$ cat src/rtl/prism_sp_acp_copy_seq_pkg.sv
// Shared definitions for the SP ACP block-copy sequencer: FSM state encoding
// and engine chunk sizes.
package prism_sp_config;

  typedef enum logic [2:0] {
    ST_IDLE,
    ST_CHECK,
    ST_ISSUE,
    ST_SETTLE,
    ST_WAIT,
    ST_FIN
  } state_t;

  localparam int CHUNK_BYTES_64 = 64;
  localparam int CHUNK_BYTES_16 = 16;

  function automatic logic is_aligned16(input logic [3:0] lsb);
    return lsb == 4'h0;
  endfunction

endpackage

$ cat src/rtl/prism_sp_acp_copy_seq_chunk_sel.sv
// Chunk size selection: 64-byte chunk only when enough bytes remain and both
// current addresses sit on a 64-byte boundary, otherwise 16 bytes.
module prism_sp_acp_chunk_sel
  import prism_sp_config::*;
#(
  parameter int LEN_WIDTH = 16
) (
  input  logic [LEN_WIDTH-1:0] i_remaining,
  input  logic [5:0]           i_ram_lsb,
  input  logic [5:0]           i_axi_lsb,
  output logic                 o_len64,
  output logic [LEN_WIDTH-1:0] o_incr
);

  always_comb begin
    o_len64 = (i_remaining >= LEN_WIDTH'(CHUNK_BYTES_64)) &&
              (i_ram_lsb == 6'd0) && (i_axi_lsb == 6'd0);
    o_incr  = o_len64 ? LEN_WIDTH'(CHUNK_BYTES_64) : LEN_WIDTH'(CHUNK_BYTES_16);
  end

endmodule

$ cat src/rtl/prism_sp_acp_copy_seq.sv
// Block-copy sequencer: validates one copy request, then walks it as a series
// of 64/16-byte engine transactions, one start pulse per chunk.
module prism_sp_acp_copy_seq
  import prism_sp_config::*;
#(
  parameter int ACPRAM_ADDR_WIDTH = 20,
  parameter int LEN_WIDTH         = 16
) (
  input  logic                          clk,
  input  logic                          rst,
  input  logic                          req_valid,
  output logic                          req_ready,
  input  logic                          req_dir,
  input  logic [ACPRAM_ADDR_WIDTH+3:0]  req_acpram_addr,
  input  logic [39:0]                   req_axi_addr,
  input  logic [LEN_WIDTH-1:0]          req_len,
  input  logic                          abort,
  output logic                          eng_read,
  output logic                          eng_write,
  output logic [ACPRAM_ADDR_WIDTH-1:0]  eng_acpram_addr,
  output logic [39:0]                   eng_axi_addr,
  output logic                          eng_len,
  input  logic                          eng_busy,
  output logic                          busy,
  output logic                          done,
  output logic                          err,
  output logic                          aborted,
  output logic [LEN_WIDTH-5:0]          chunks_done
);

  localparam int RAW = ACPRAM_ADDR_WIDTH + 4;
  localparam int CW  = LEN_WIDTH - 4;

  state_t               r_state;
  state_t               w_next;
  logic                 r_dir;
  logic [RAW-1:0]       r_cur_ram;
  logic [39:0]          r_cur_axi;
  logic [LEN_WIDTH-1:0] r_rem;
  logic [CW-1:0]        r_chunks;
  logic                 r_err;
  logic                 r_aborted;
  logic                 r_abort_seen;

  logic                 w_len64;
  logic [LEN_WIDTH-1:0] w_incr;
  logic [LEN_WIDTH-1:0] w_rem_next;
  logic                 w_last;
  logic [RAW:0]         w_end;
  logic                 w_overflow;
  logic                 w_reject;
  logic                 w_stop;

  prism_sp_acp_chunk_sel #(
    .LEN_WIDTH (LEN_WIDTH)
  ) u_chunk_sel (
    .i_remaining (r_rem),
    .i_ram_lsb   (r_cur_ram[5:0]),
    .i_axi_lsb   (r_cur_axi[5:0]),
    .o_len64     (w_len64),
    .o_incr      (w_incr)
  );

  // End address is formed one bit wider so a request ending exactly at the
  // top of ACP RAM is legal and anything past it cannot wrap back in range.
  always_comb begin
    w_end      = {1'b0, r_cur_ram} + (RAW+1)'(r_rem);
    w_overflow = w_end > {1'b1, {RAW{1'b0}}};
    w_reject   = (r_rem == '0) || !is_aligned16(r_rem[3:0]) ||
                 !is_aligned16(r_cur_ram[3:0]) || !is_aligned16(r_cur_axi[3:0]) ||
                 w_overflow;
    w_rem_next = r_rem - w_incr;
    w_last     = (w_rem_next == '0);
    w_stop     = r_abort_seen || abort;
  end

  always_ff @(posedge clk) begin
    if (rst) r_state <= ST_IDLE;
    else     r_state <= w_next;
  end

  always_comb begin
    w_next = r_state;
    case (r_state)
      ST_IDLE:   if (req_valid) w_next = ST_CHECK;
      ST_CHECK:  w_next = w_reject ? ST_FIN : ST_ISSUE;
      ST_ISSUE:  w_next = ST_SETTLE;
      ST_SETTLE: w_next = ST_WAIT;
      ST_WAIT: begin
        if (!eng_busy) begin
          if (w_last || w_stop) w_next = ST_FIN;
          else                  w_next = ST_ISSUE;
        end
      end
      ST_FIN:    w_next = ST_IDLE;
      default:   w_next = ST_IDLE;
    endcase
  end

  always_ff @(posedge clk) begin
    if (rst) begin
      r_dir        <= 1'b0;
      r_cur_ram    <= '0;
      r_cur_axi    <= '0;
      r_rem        <= '0;
      r_chunks     <= '0;
      r_err        <= 1'b0;
      r_aborted    <= 1'b0;
      r_abort_seen <= 1'b0;
    end else begin
      case (r_state)
        ST_IDLE: begin
          if (req_valid) begin
            r_dir     <= req_dir;
            r_cur_ram <= req_acpram_addr;
            r_cur_axi <= req_axi_addr;
            r_rem     <= req_len;
            r_chunks  <= '0;
            r_err     <= 1'b0;
            r_aborted <= 1'b0;
          end
        end
        ST_CHECK: begin
          r_abort_seen <= 1'b0;
          if (w_reject) r_err <= 1'b1;
        end
        ST_ISSUE, ST_SETTLE: begin
          if (abort) r_abort_seen <= 1'b1;
        end
        ST_WAIT: begin
          if (abort) r_abort_seen <= 1'b1;
          // Chunk retires only once the engine drops busy; abort is honoured here.
          if (!eng_busy) begin
            r_cur_ram    <= r_cur_ram + RAW'(w_incr);
            r_cur_axi    <= r_cur_axi + 40'(w_incr);
            r_rem        <= w_rem_next;
            r_chunks     <= r_chunks + CW'(1);
            r_abort_seen <= 1'b0;
            if (!w_last && w_stop) r_aborted <= 1'b1;
          end
        end
        default: ;
      endcase
    end
  end

  always_comb begin
    req_ready       = (r_state == ST_IDLE);
    busy            = (r_state != ST_IDLE);
    eng_read        = (r_state == ST_ISSUE) && !r_dir;
    eng_write       = (r_state == ST_ISSUE) && r_dir;
    eng_acpram_addr = r_cur_ram[RAW-1:4];
    eng_axi_addr    = r_cur_axi;
    eng_len         = w_len64;
    done            = (r_state == ST_FIN);
    err             = r_err;
    aborted         = r_aborted;
    chunks_done     = r_chunks;
  end

endmodule

$ cat config.mk
export PLATFORM = ihp-sg13g2
export DESIGN_NAME = prism_sp_acp_copy_seq
export DESIGN_NICKNAME = d
export VERILOG_FILES = /design/src/rtl/prism_sp_acp_copy_seq_pkg.sv /design/src/rtl/prism_sp_acp_copy_seq_chunk_sel.sv /design/src/rtl/prism_sp_acp_copy_seq.sv
export SDC_FILE = /design/constraint.sdc
export NUM_CORES = 1
export LEC_CHECK = 0
export BUFFER_PORTS_ARGS = -buffer_cell sg13g2_buf_2
export CORE_UTILIZATION = 64
export DETAILED_ROUTE_END_ITERATION = 12
export PLACE_DENSITY = 0.95
export SLEW_MARGIN = 20
export SYNTH_ARGS = -nofsm -noshare
export SYNTH_HDL_FRONTEND = slang
export SYNTH_HIERARCHICAL = 1
export SYNTH_SLANG_ARGS = --single-unit
$ cat constraint.sdc
create_clock -name clk -period 7 [get_ports clk]
set_clock_uncertainty 0.05 [all_clocks]
set_input_delay 0.35 -clock clk [delete_from_list [all_inputs] [get_ports clk]]
set_output_delay 0.35 -clock clk [all_outputs]
set_load 0.05 [all_outputs]
==> impl_metrics.ini, run 1 <==
[outcome]
violations = fanout limit
status = finished with violations

[worst_hold_path]
hold_path_class = in2reg

[setup_path]
required_ps = 7110
crit_top_cell = buf_1
cp_slowest_cell = nand4_1
max_stage_delay_ps = 430
endpoint_kind = register
critPathKind = reg2reg
path_cells = nor4_1, nand4_1, a22oi_1, nor4_1, o21ai_1, nand3_1, o21ai_1, a21o_1, a22oi_1, nor2_2, buf_1, buf_1, buf_1, nor2_2, mux2_1, a221oi_1
path_buf_inv = 3
cp-start-kind = register
crit_arrival_ps = 3340
crit_fanout = 8
critical-path-top-delay-family = simple AND/OR/NAND/NOR gates

[die]
dieArea_um2 = 40100
core_um2 = 26800
start_util_pct = 65.4
taps = 0
rows = 43
die_h_um = 200
die_w_um = 200
ios = 166

[finish]
drive_gt1_share_pct = 12.3
final_cells = 1638
finish.utilization_pct = 73.9
num_antenna_cells = 0
syn_to_final_growth_pct = 13.1
final_net_count = 1713

[synth]
synth_ff_type = dfrbpq_1
synthesis.area_um2 = 17500
synthCells = 1397
synth_top_area_share_pct = 27.7
ys_ff_latch = 99
yosysWarnings = 4
synthDistinctLibCells = 42
ys_seq_area_share_pct = 27.7
synthTopCellsByArea = dfrbpq_1 28%, o21ai_1 7.5%, nor2_1 5.9%
syn_area_per_cell_um2 = 12.5
synth_largest_area_cell = dfrbpq_1

[clock_tree]
cts_buffers = 17
clk_pin_slew_ps = 30
clockRootBuffer = buf_8
cts_num_sinks = 99
cts_buffer_depth = 2
htree_levels = 4
cts_setup_buffers = 0
cts_hold_buf = 0
cts_tree = done
cts-resized-gates = 0
insertion_delay_ps = 300

[timing]
setup_viol_count_final = 0
worst_slew_pin_slew_ps = 557
drv_fanout = 1
rsz0062_at_grt = false
hold_violations = 0
final.period_utilization_pct = 46.2
fin_tns_setup_ps = 0
fmax_mhz = 309
period_needed_ps = 3230
slew_viol_final = 0
fin_hold_ws_ps = 180
slew_headroom_pct = 77.8

[global_route]
grt_usage_pct = 14.7
grt_max_degree = 17
grt_pass1_vias = 10100
grt_pass1_wl_um = 68800
grt_overflow = 0
antenna_found_initial = 0

[pwr]
p_leak_nw = 563
power_density_nw_per_um2 = 168
worst_ir_drop_vdd_mv = 4.81

[drt]
wl_metal3_um = 18800
firstDrtPassIters = 5
metal2_length_um = 21100
viasPerCell = 6.74
metal4WireLength_um = 4690
drc = 0
wire_per_inst_um = 27.3
drt_iter0_drc = 984
antenna_left = 0
vias = 11000
wirelength_um = 44800

[placement]
hpwl_um = 35700
gp_congestion = 0.580
io_buffers = 165
placed_cells = 1608

[flow_run]
drv_cap = 0
## final cells by class
| class | count | area, µm² |
|---|---|---|
| fill | 1208 | 6980 |
| sequential | 99 | 4850 |
| tie | 113 | 820 |
| clock buffer | 17 | 749 |
| multi-input combinational | 1068 | 10700 |
| inverter | 63 | 345 |
| timing repair buffer | 265 | 2220 |
| clock inverter | 13 | 70.8 |
## through the flow
step | area (µm²) | total power, mW | setup slack [ps]
3_5_place_dp | 19000 | 2.73 | 3930
6_report | 19800 | 3.33 | 3770
3_3_place_gp | 19000 | 2.67 | 4080
5_1_grt | 19800 | 3.50 | 3420
2_1_floorplan | 18300 | 2.36 | 4260
4_1_cts | 19800 | 3.28 | 3870
## power breakdown
group | internal, mW | total, mW | switching, mW
Combinational | 0.563 | 1.65 | 1.09
Sequential | 0.994 | 1.15 | 0.151
Clock | 0.348 | 0.536 | 0.187
## metal layers
| metal | vias up | track usage (%) | share of wire [%] |
|---|---|---|---|
| Metal1 | 5248 | - | - |
| Metal3 | 803 | 21.9 | 42 |
| Metal4 | 24 | 0.806 | 10 |
| Metal5 | - | 0 | 0.32 |
| Metal2 | 4967 | 37.9 | 47 |
## state kept, by name, summed over array words and instances, names as in the netlist
register and count:
r_abort_seen 1, eng_axi_addr 40, err 1, chunks_done 12, r_dir 1, r_cur_ram 24, r_state 3, aborted 1
r_rem 16
## cells in the mapped netlist, types with 2 or more instances
master / number
and4_1: 7
buf_1: 134
buf_4: 9
nand2_1: 133
and2_1: 34
mux2_1: 24
xor2_1: 27
a22oi_1: 36
mux2_2: 2
nand2b_1: 35
dfrbpq_1: 99
nor3_2: 2
and3_1: 12
nand3_1: 57
or4_1: 3
buf_16: 4
nor4_1: 20
or3_1: 11
nor2_1: 142
nand4_1: 18
nor2_2: 3
nand3b_1: 3
a21oi_1: 101
a221oi_1: 59
nor4_2: 7
nor3_1: 46
buf_8: 8
inv_1: 62
a21o_1: 27
o21ai_1: 145
nor2b_1: 30
or2_1: 22
buf_2: 10
xnor2_1: 57
## worst register-to-register path: stages (launching register included)
cell and delay (ps):
dfrbpq_1 240, nor4_1 220, nand4_1 430, a22oi_1 220, nor4_1 100, o21ai_1 110, nand3_1 170, o21ai_1 180
a21o_1 160, a22oi_1 170, nor2_2 150, buf_1 180, buf_1 190, buf_1 180, nor2_2 90, mux2_1 130
a221oi_1 120
## kinds of logic after synthesis
kind of cell,Yosys count,synth area share [%]
muxes,26,2.72
and+or+nand+nor,589,29.7
DFF,99,27.7
buffers and inverters,228,10.9
xor gates and xnor gates,84,6.97
AOI/OAI and AO/OA,369,21.9
other,2,0.0830
## cells in the final DEF, fill, tap and decap left out, types with 7 or more instances in the layout
cell type	count
buf_2	165
o21ai_1	145
nor2_1	142
nand2_1	133
a21oi_1	101
buf_1	100
dfrbpq_1	99
tiehi	99
inv_1	75
a221oi_1	59
xnor2_1	57
nand3_1	57
nor3_1	46
a22oi_1	36
nand2b_1	35
and2_1	34
nor2b_1	30
a21o_1	27
xor2_1	27
mux2_1	24
or2_1	22
nor4_1	20
nand4_1	18
buf_16	16
tielo	14
and3_1	12
or3_1	11
and4_1	7
nor4_2	7
## path summary, 6_finish.rpt
check,from,to,slack (ps),cells past startpoint
setup / recovery,r_cur_ram[0],eng_axi_addr[35],3770,16
hold / removal,req_dir,r_dir,180,3
setup reg to reg,r_cur_ram[0],eng_axi_addr[35],3770,16
hold reg to reg,err,err,250,2
(Power assumes the default switching activity.)
==> run 2, diff against run 1 <==
--- a/config.mk
+++ b/config.mk
@@ -6,9 +6,9 @@
 export NUM_CORES = 1
 export LEC_CHECK = 0
 export BUFFER_PORTS_ARGS = -buffer_cell sg13g2_buf_2
-export CORE_UTILIZATION = 64
+export CORE_UTILIZATION = 54
 export DETAILED_ROUTE_END_ITERATION = 12
-export PLACE_DENSITY = 0.95
+export PLACE_DENSITY = 0.86
 export SLEW_MARGIN = 20
 export SYNTH_ARGS = -nofsm -noshare
 export SYNTH_HDL_FRONTEND = slang
==> constraint.sdc (replaced) <==
create_clock -name clk -period 2.75 [get_ports clk]
set_clock_uncertainty 0.05 [all_clocks]
set_input_delay 0.1375 -clock clk [delete_from_list [all_inputs] [get_ports clk]]
set_output_delay 0.1375 -clock clk [all_outputs]
set_load 0.05 [all_outputs]
==> run 2 against run 1 <==
The flow still finishes with violations (fanout limit). Routed wire length up 2.7%. Fmax grew 23%. Hold slack worse by 150 ps. Global-route usage down 1.8 points. First-iteration DRC count up 1.0%. Critical path depth shrank 1. Worst setup slack lost 3700 ps. Combinational power grew to 2.6 times the previous value. Die area grew 15%. Clock power rose to 2.5 times the previous value. Cell area rose by 2.2%. Critical path type unchanged. Largest power group unchanged. Highest routed layer unchanged.
==> impl_metrics.ini, run 2 (synthesized netlist as in run 1, its figures left out) <==
[finish]
seq_area_um2 = 4850
final_net_count = 1761
final_cells = 1686
syn_to_final_growth_pct = 15.5
largest_reg_flops = 40
fill_cells = 1721
final_common_cell = buf_2
num_antenna_cells = 0
finish.utilization_pct = 63.4
drive_gt1_share_pct = 12.6
final_cell_area_um2 = 20200
mostFrequentLayoutCells = 170 x buf_2, 145 x o21ai_1, 142 x nor2_1, 136 x buf_1, 133 x nand2_1
multi_input_comb_area_um2 = 10700

[die]
ios = 166
die_w_um = 215
core_um2 = 31900
taps = 0
die_h_um = 215
rows = 47
start_util_pct = 54.9
dieArea_um2 = 46200

[pwr]
power_density_nw_per_um2 = 424
worst_ir_drop_vdd_mv = 6.12
p_leak_nw = 832

[setup_path]
crit_arrival_ps = 2730
cp-start-kind = register
cp_slowest_cell = dfrbpq_2
required_ps = 2850
path_cells = nor4_2, and4_1, buf_2, nand2_1, a21oi_1, nor2_1, a221oi_1, a21o_1, a22oi_1, nor4_2, o21ai_1, buf_1, a21oi_1, mux2_1, a221oi_1
max_stage_delay_ps = 220
critPathKind = reg2reg
crit_fanout = 8
endpoint_kind = register

[timing]
layout_setup_ws_ps = 116
setup_viol_count_final = 0
worst_slew_pin_slew_ps = 423
hold_violations = 0
slew_viol_final = 0
fmax_mhz = 380
fin_hold_ws_ps = 26.9
slew_headroom_pct = 83.1
final.period_utilization_pct = 95.8
period_needed_ps = 2630
drv_fanout = 1

[global_route]
grt_max_degree = 17
antenna_found_initial = 0
grt_pass1_vias = 10300
grt_usage_pct = 13.0
grt_overflow = 0
grt_pass1_wl_um = 69900

[clock_tree]
clk_pin_slew_ps = 30
htree_levels = 4
insertion_delay_ps = 300
cts_tree = done
clockRootBuffer = buf_8
cts_buffer_depth = 2
cts_num_sinks = 99
cts_buffers = 17

[drt]
wire_per_inst_um = 27.3
drc = 0
viasPerCell = 6.60
wirelength_um = 46000
firstDrtPassIters = 5
antenna_left = 0
drt_iter0_drc = 994
vias = 11100

[placement]
pre_cts_ws_ps = 25.2
place_area_um2 = 19200
gp_congestion = 0.558
io_buffers = 165
hpwl_um = 37400
placed_cells = 1633

[outcome]
status = finished with violations
violations = fanout limit

[worst_hold_path]
hold_path_class = in2reg

[flow_run]
drv_cap = 0
## run 2: where the power goes
part	internal [mW]	total [mW]	switching, mW
sequential	2.53	2.89	0.363
clock	0.886	1.36	0.475
combinational	1.50	4.32	2.82
## run 2: critical path, delay by kind of cell, from the launching register on
| kind | cells | cell delay [ps] |
|---|---|---|
| AOI/OAI and AO/OA | 7 | 1000 |
| buffers and inverters | 2 | 240 |
| DFF | 1 | 220 |
| and+or+nand+nor | 5 | 790 |
| muxes | 1 | 180 |
## run 2: area by class of cell
| type | count | share of cell area [%] |
|---|---|---|
| tie | 113 | 4.06 |
| clock buffer | 17 | 3.71 |
| sequential | 99 | 24.0 |
| inverter | 63 | 1.71 |
| clock inverter | 13 | 0.350 |
| timing repair buffer | 313 | 13.1 |
| multi-input combinational | 1068 | 53.1 |
## run 2: per-stage QoR
step | total power, mW | TNS [ps]
after global placement | 6.93 | 0
after detailed placement | 7.06 | 0
after floorplan | 6.00 | 0
final | 8.58 | 0
after global routing | 9.04 | -28.0
after CTS | 8.44 | 0
## run 2: worst paths after layout
check	start	to	slack (ps)	depth (start not counted)
worst min register to register	err	err	250	2
worst max register to register	eng_axi_addr[1]	r_cur_ram[21]	120	15
worst max-delay path	eng_axi_addr[1]	r_cur_ram[21]	120	15
worst min-delay path	req_axi_addr[22]	eng_axi_addr[22]	30	3
## run 2: timing repair
| item | CTS | global route |
|---|---|---|
| setup endpoints to repair | 1 | 29 |
| setup buffers | 1 | 17 |
| hold buffers | 5 | 0 |
| pin swaps | 1 | 11 |
| resized for setup | 0 | 5 |
| hold endpoints to repair | 5 | 0 |
## run 2: metal layers
metal	track usage [%]	vias up	routed length [µm]
Metal1	-	5356	-
Metal2	33.3	5037	22200
Metal3	19.3	727	19100
Metal4	0.869	10	4580
Metal5	0	-	100
==> run 3, diff against run 2 <==
--- a/config.mk
+++ b/config.mk
@@ -6,9 +6,10 @@
 export NUM_CORES = 1
 export LEC_CHECK = 0
 export BUFFER_PORTS_ARGS = -buffer_cell sg13g2_buf_2
-export CORE_UTILIZATION = 54
+export CORE_UTILIZATION = 46
 export DETAILED_ROUTE_END_ITERATION = 12
-export PLACE_DENSITY = 0.86
+export PLACE_DENSITY = 0.76
+export RECOVER_POWER = 25
 export SLEW_MARGIN = 20
 export SYNTH_ARGS = -nofsm -noshare
 export SYNTH_HDL_FRONTEND = slang
==> run 3 against run 2 <==
The flow still finishes with violations (fanout limit). Global-route usage decreased by 1.5 points. Routed wire length increased by 1.5%. First-iteration DRC count fell by 15%. Hold slack worse by 1.1 ps. Utilization fell by 9.6 points. Combinational power is essentially flat. Sequential share of layout area about the same. Largest cell class unchanged.
==> impl_metrics.ini, run 3 (synthesized netlist as in run 1, its figures left out) <==
[global_route]
antenna_found_initial = 0
grt_overflow = 0
grt_pass1_wl_um = 70600
grt_usage_pct = 11.5
grt_max_degree = 17
grt_pass1_vias = 10300

[timing]
slew_headroom_pct = 84.7
drv_fanout = 1
setup_viol_count_final = 0
worst_slew_pin_slew_ps = 384
final.period_utilization_pct = 94.3
slew_viol_final = 0
hold_violations = 0
fmax_mhz = 386
period_needed_ps = 2590

[clock_tree]
cts_num_sinks = 99
cts_tree = done
cts_buffers = 17
insertion_delay_ps = 310
htree_levels = 4
cts_buffer_depth = 2
clockRootBuffer = buf_8
clk_pin_slew_ps = 30

[finish]
drive_gt1_share_pct = 10.2
final_cell_area_um2 = 20200
syn_to_final_growth_pct = 15.3
mostFrequentLayoutCells = 172 x buf_1, 145 x o21ai_1, 142 x nor2_1, 133 x nand2_1, 132 x buf_2
fill_cells = 2258
seq_area_um2 = 4850
final_common_cell = buf_1
final_cells = 1687
largest_reg_flops = 40
num_antenna_cells = 0
final_net_count = 1762
multi_input_comb_area_um2 = 10700

[outcome]
status = finished with violations
violations = fanout limit

[drt]
metal4WireLength_um = 2850
firstDrtPassIters = 5
viasPerCell = 6.45
wire_per_inst_um = 27.7
drt_iter0_drc = 842
wl_metal3_um = 20600
drc = 0
antenna_left = 0
metal2_length_um = 23200
wirelength_um = 46700
vias = 10900

[setup_path]
cp-startpoint = r_rem[11]
critPathKind = reg2reg
r2r_start = r_rem[11]
reg2regPathDepth = 17
required_ps = 2880
crit_fanout = 6
r2r_end = eng_axi_addr[34]
cp-start-kind = register
cp-endpoint = eng_axi_addr[34]
crit_arrival_ps = 2720
endpoint_kind = register
r2r_slack_ps = 160

[die]
start_util_pct = 46.7
core_um2 = 37500
dieArea_um2 = 52900
die_w_um = 230
rows = 51
taps = 0
die_h_um = 230
ios = 166

[placement]
io_buffers = 165
placed_cells = 1636
hpwl_um = 37200
place_area_um2 = 19200
gp_congestion = 0.566

[pwr]
power_density_nw_per_um2 = 427
p_leak_nw = 1160
worst_ir_drop_vdd_mv = 9.39

[worst_hold_path]
hold_path_class = in2reg

[flow_run]
drv_cap = 0
## run 3: cell count changes in the layout (fill, tap and decap cells not counted), sizes merged
cell,delta
dlygate4sd3,+2
buf,-1
## run 3: through the flow
stage                     utilization [%]  total power, mW  hold WS, ps  setup TNS (ps)  setup slack (ps)
final                                53.8             8.61         25.8               0               157
after global routing                 53.8             9.09        0.553           -33.4             -12.3
after CTS                            53.7             8.52         2.08               0              12.5
after detailed placement             51.2             7.10          239               0              25.5
after global placement               51.2             7.02          235               0               142
after floorplan                         -             6.00          193               0              14.7
## run 3: where the power goes
part / switching [mW] / internal, mW / total, mW
logic: 2.84 / 1.49 / 4.32
registers: 0.367 / 2.53 / 2.90
clock network: 0.505 / 0.887 / 1.39
## run 3: cell type report
type                            count  share of cell area, %
Clock buffer                       17                   3.72
Timing Repair Buffer              314                   13.0
Clock inverter                     13                  0.351
Tie cell                          113                   4.07
Sequential cell                    99                   24.0
Multi-Input combinational cell   1068                   53.2
Inverter                           63                   1.71
## run 3: worst min path at each step
stage	depth (start not counted)	to	slack [ps]	start
6_report	3	r_cur_ram[8]	30	req_acpram_addr[8]
3_5_place_dp	2	err	240	err
3_3_place_gp	2	err	240	err
5_1_grt	3	r_rem[10]	0.6	req_len[10]
4_1_cts	3	eng_axi_addr[23]	2	req_axi_addr[23]
2_1_floorplan	2	r_dir	190	req_dir
## run 3: worst max-delay path: stages, from the launching register on
cell,delay [ps]
dfrbpq_1,200
nor4_2,160
nand3_1,110
buf_4,110
and4_1,130
buf_1,140
a22oi_1,120
nor2_1,90
o21ai_1,140
nand3_1,160
o21ai_1,160
a21o_1,150
a22oi_1,130
nor2_2,140
buf_2,140
nor2_2,70
a221oi_1,140
nor2b_1,120
## run 3: repair_timing
item / in CTS / in global routing
gates resized for setup: 0 / 2
hold buffers: 7 / 0
endpoints found under the setup margin: 0 / 36
setup buffers: 0 / 14
endpoints found under the hold margin: 7 / 0
## run 3: metal layers
layer | share of wire [%] | GRT usage [%] | vias to the layer above
Metal4 | 6.1 | 0.290 | 8
Metal5 | 0.096 | 0 | -
Metal2 | 50 | 28.5 | 5010
Metal1 | - | - | 5344
Metal3 | 44 | 18.2 | 519
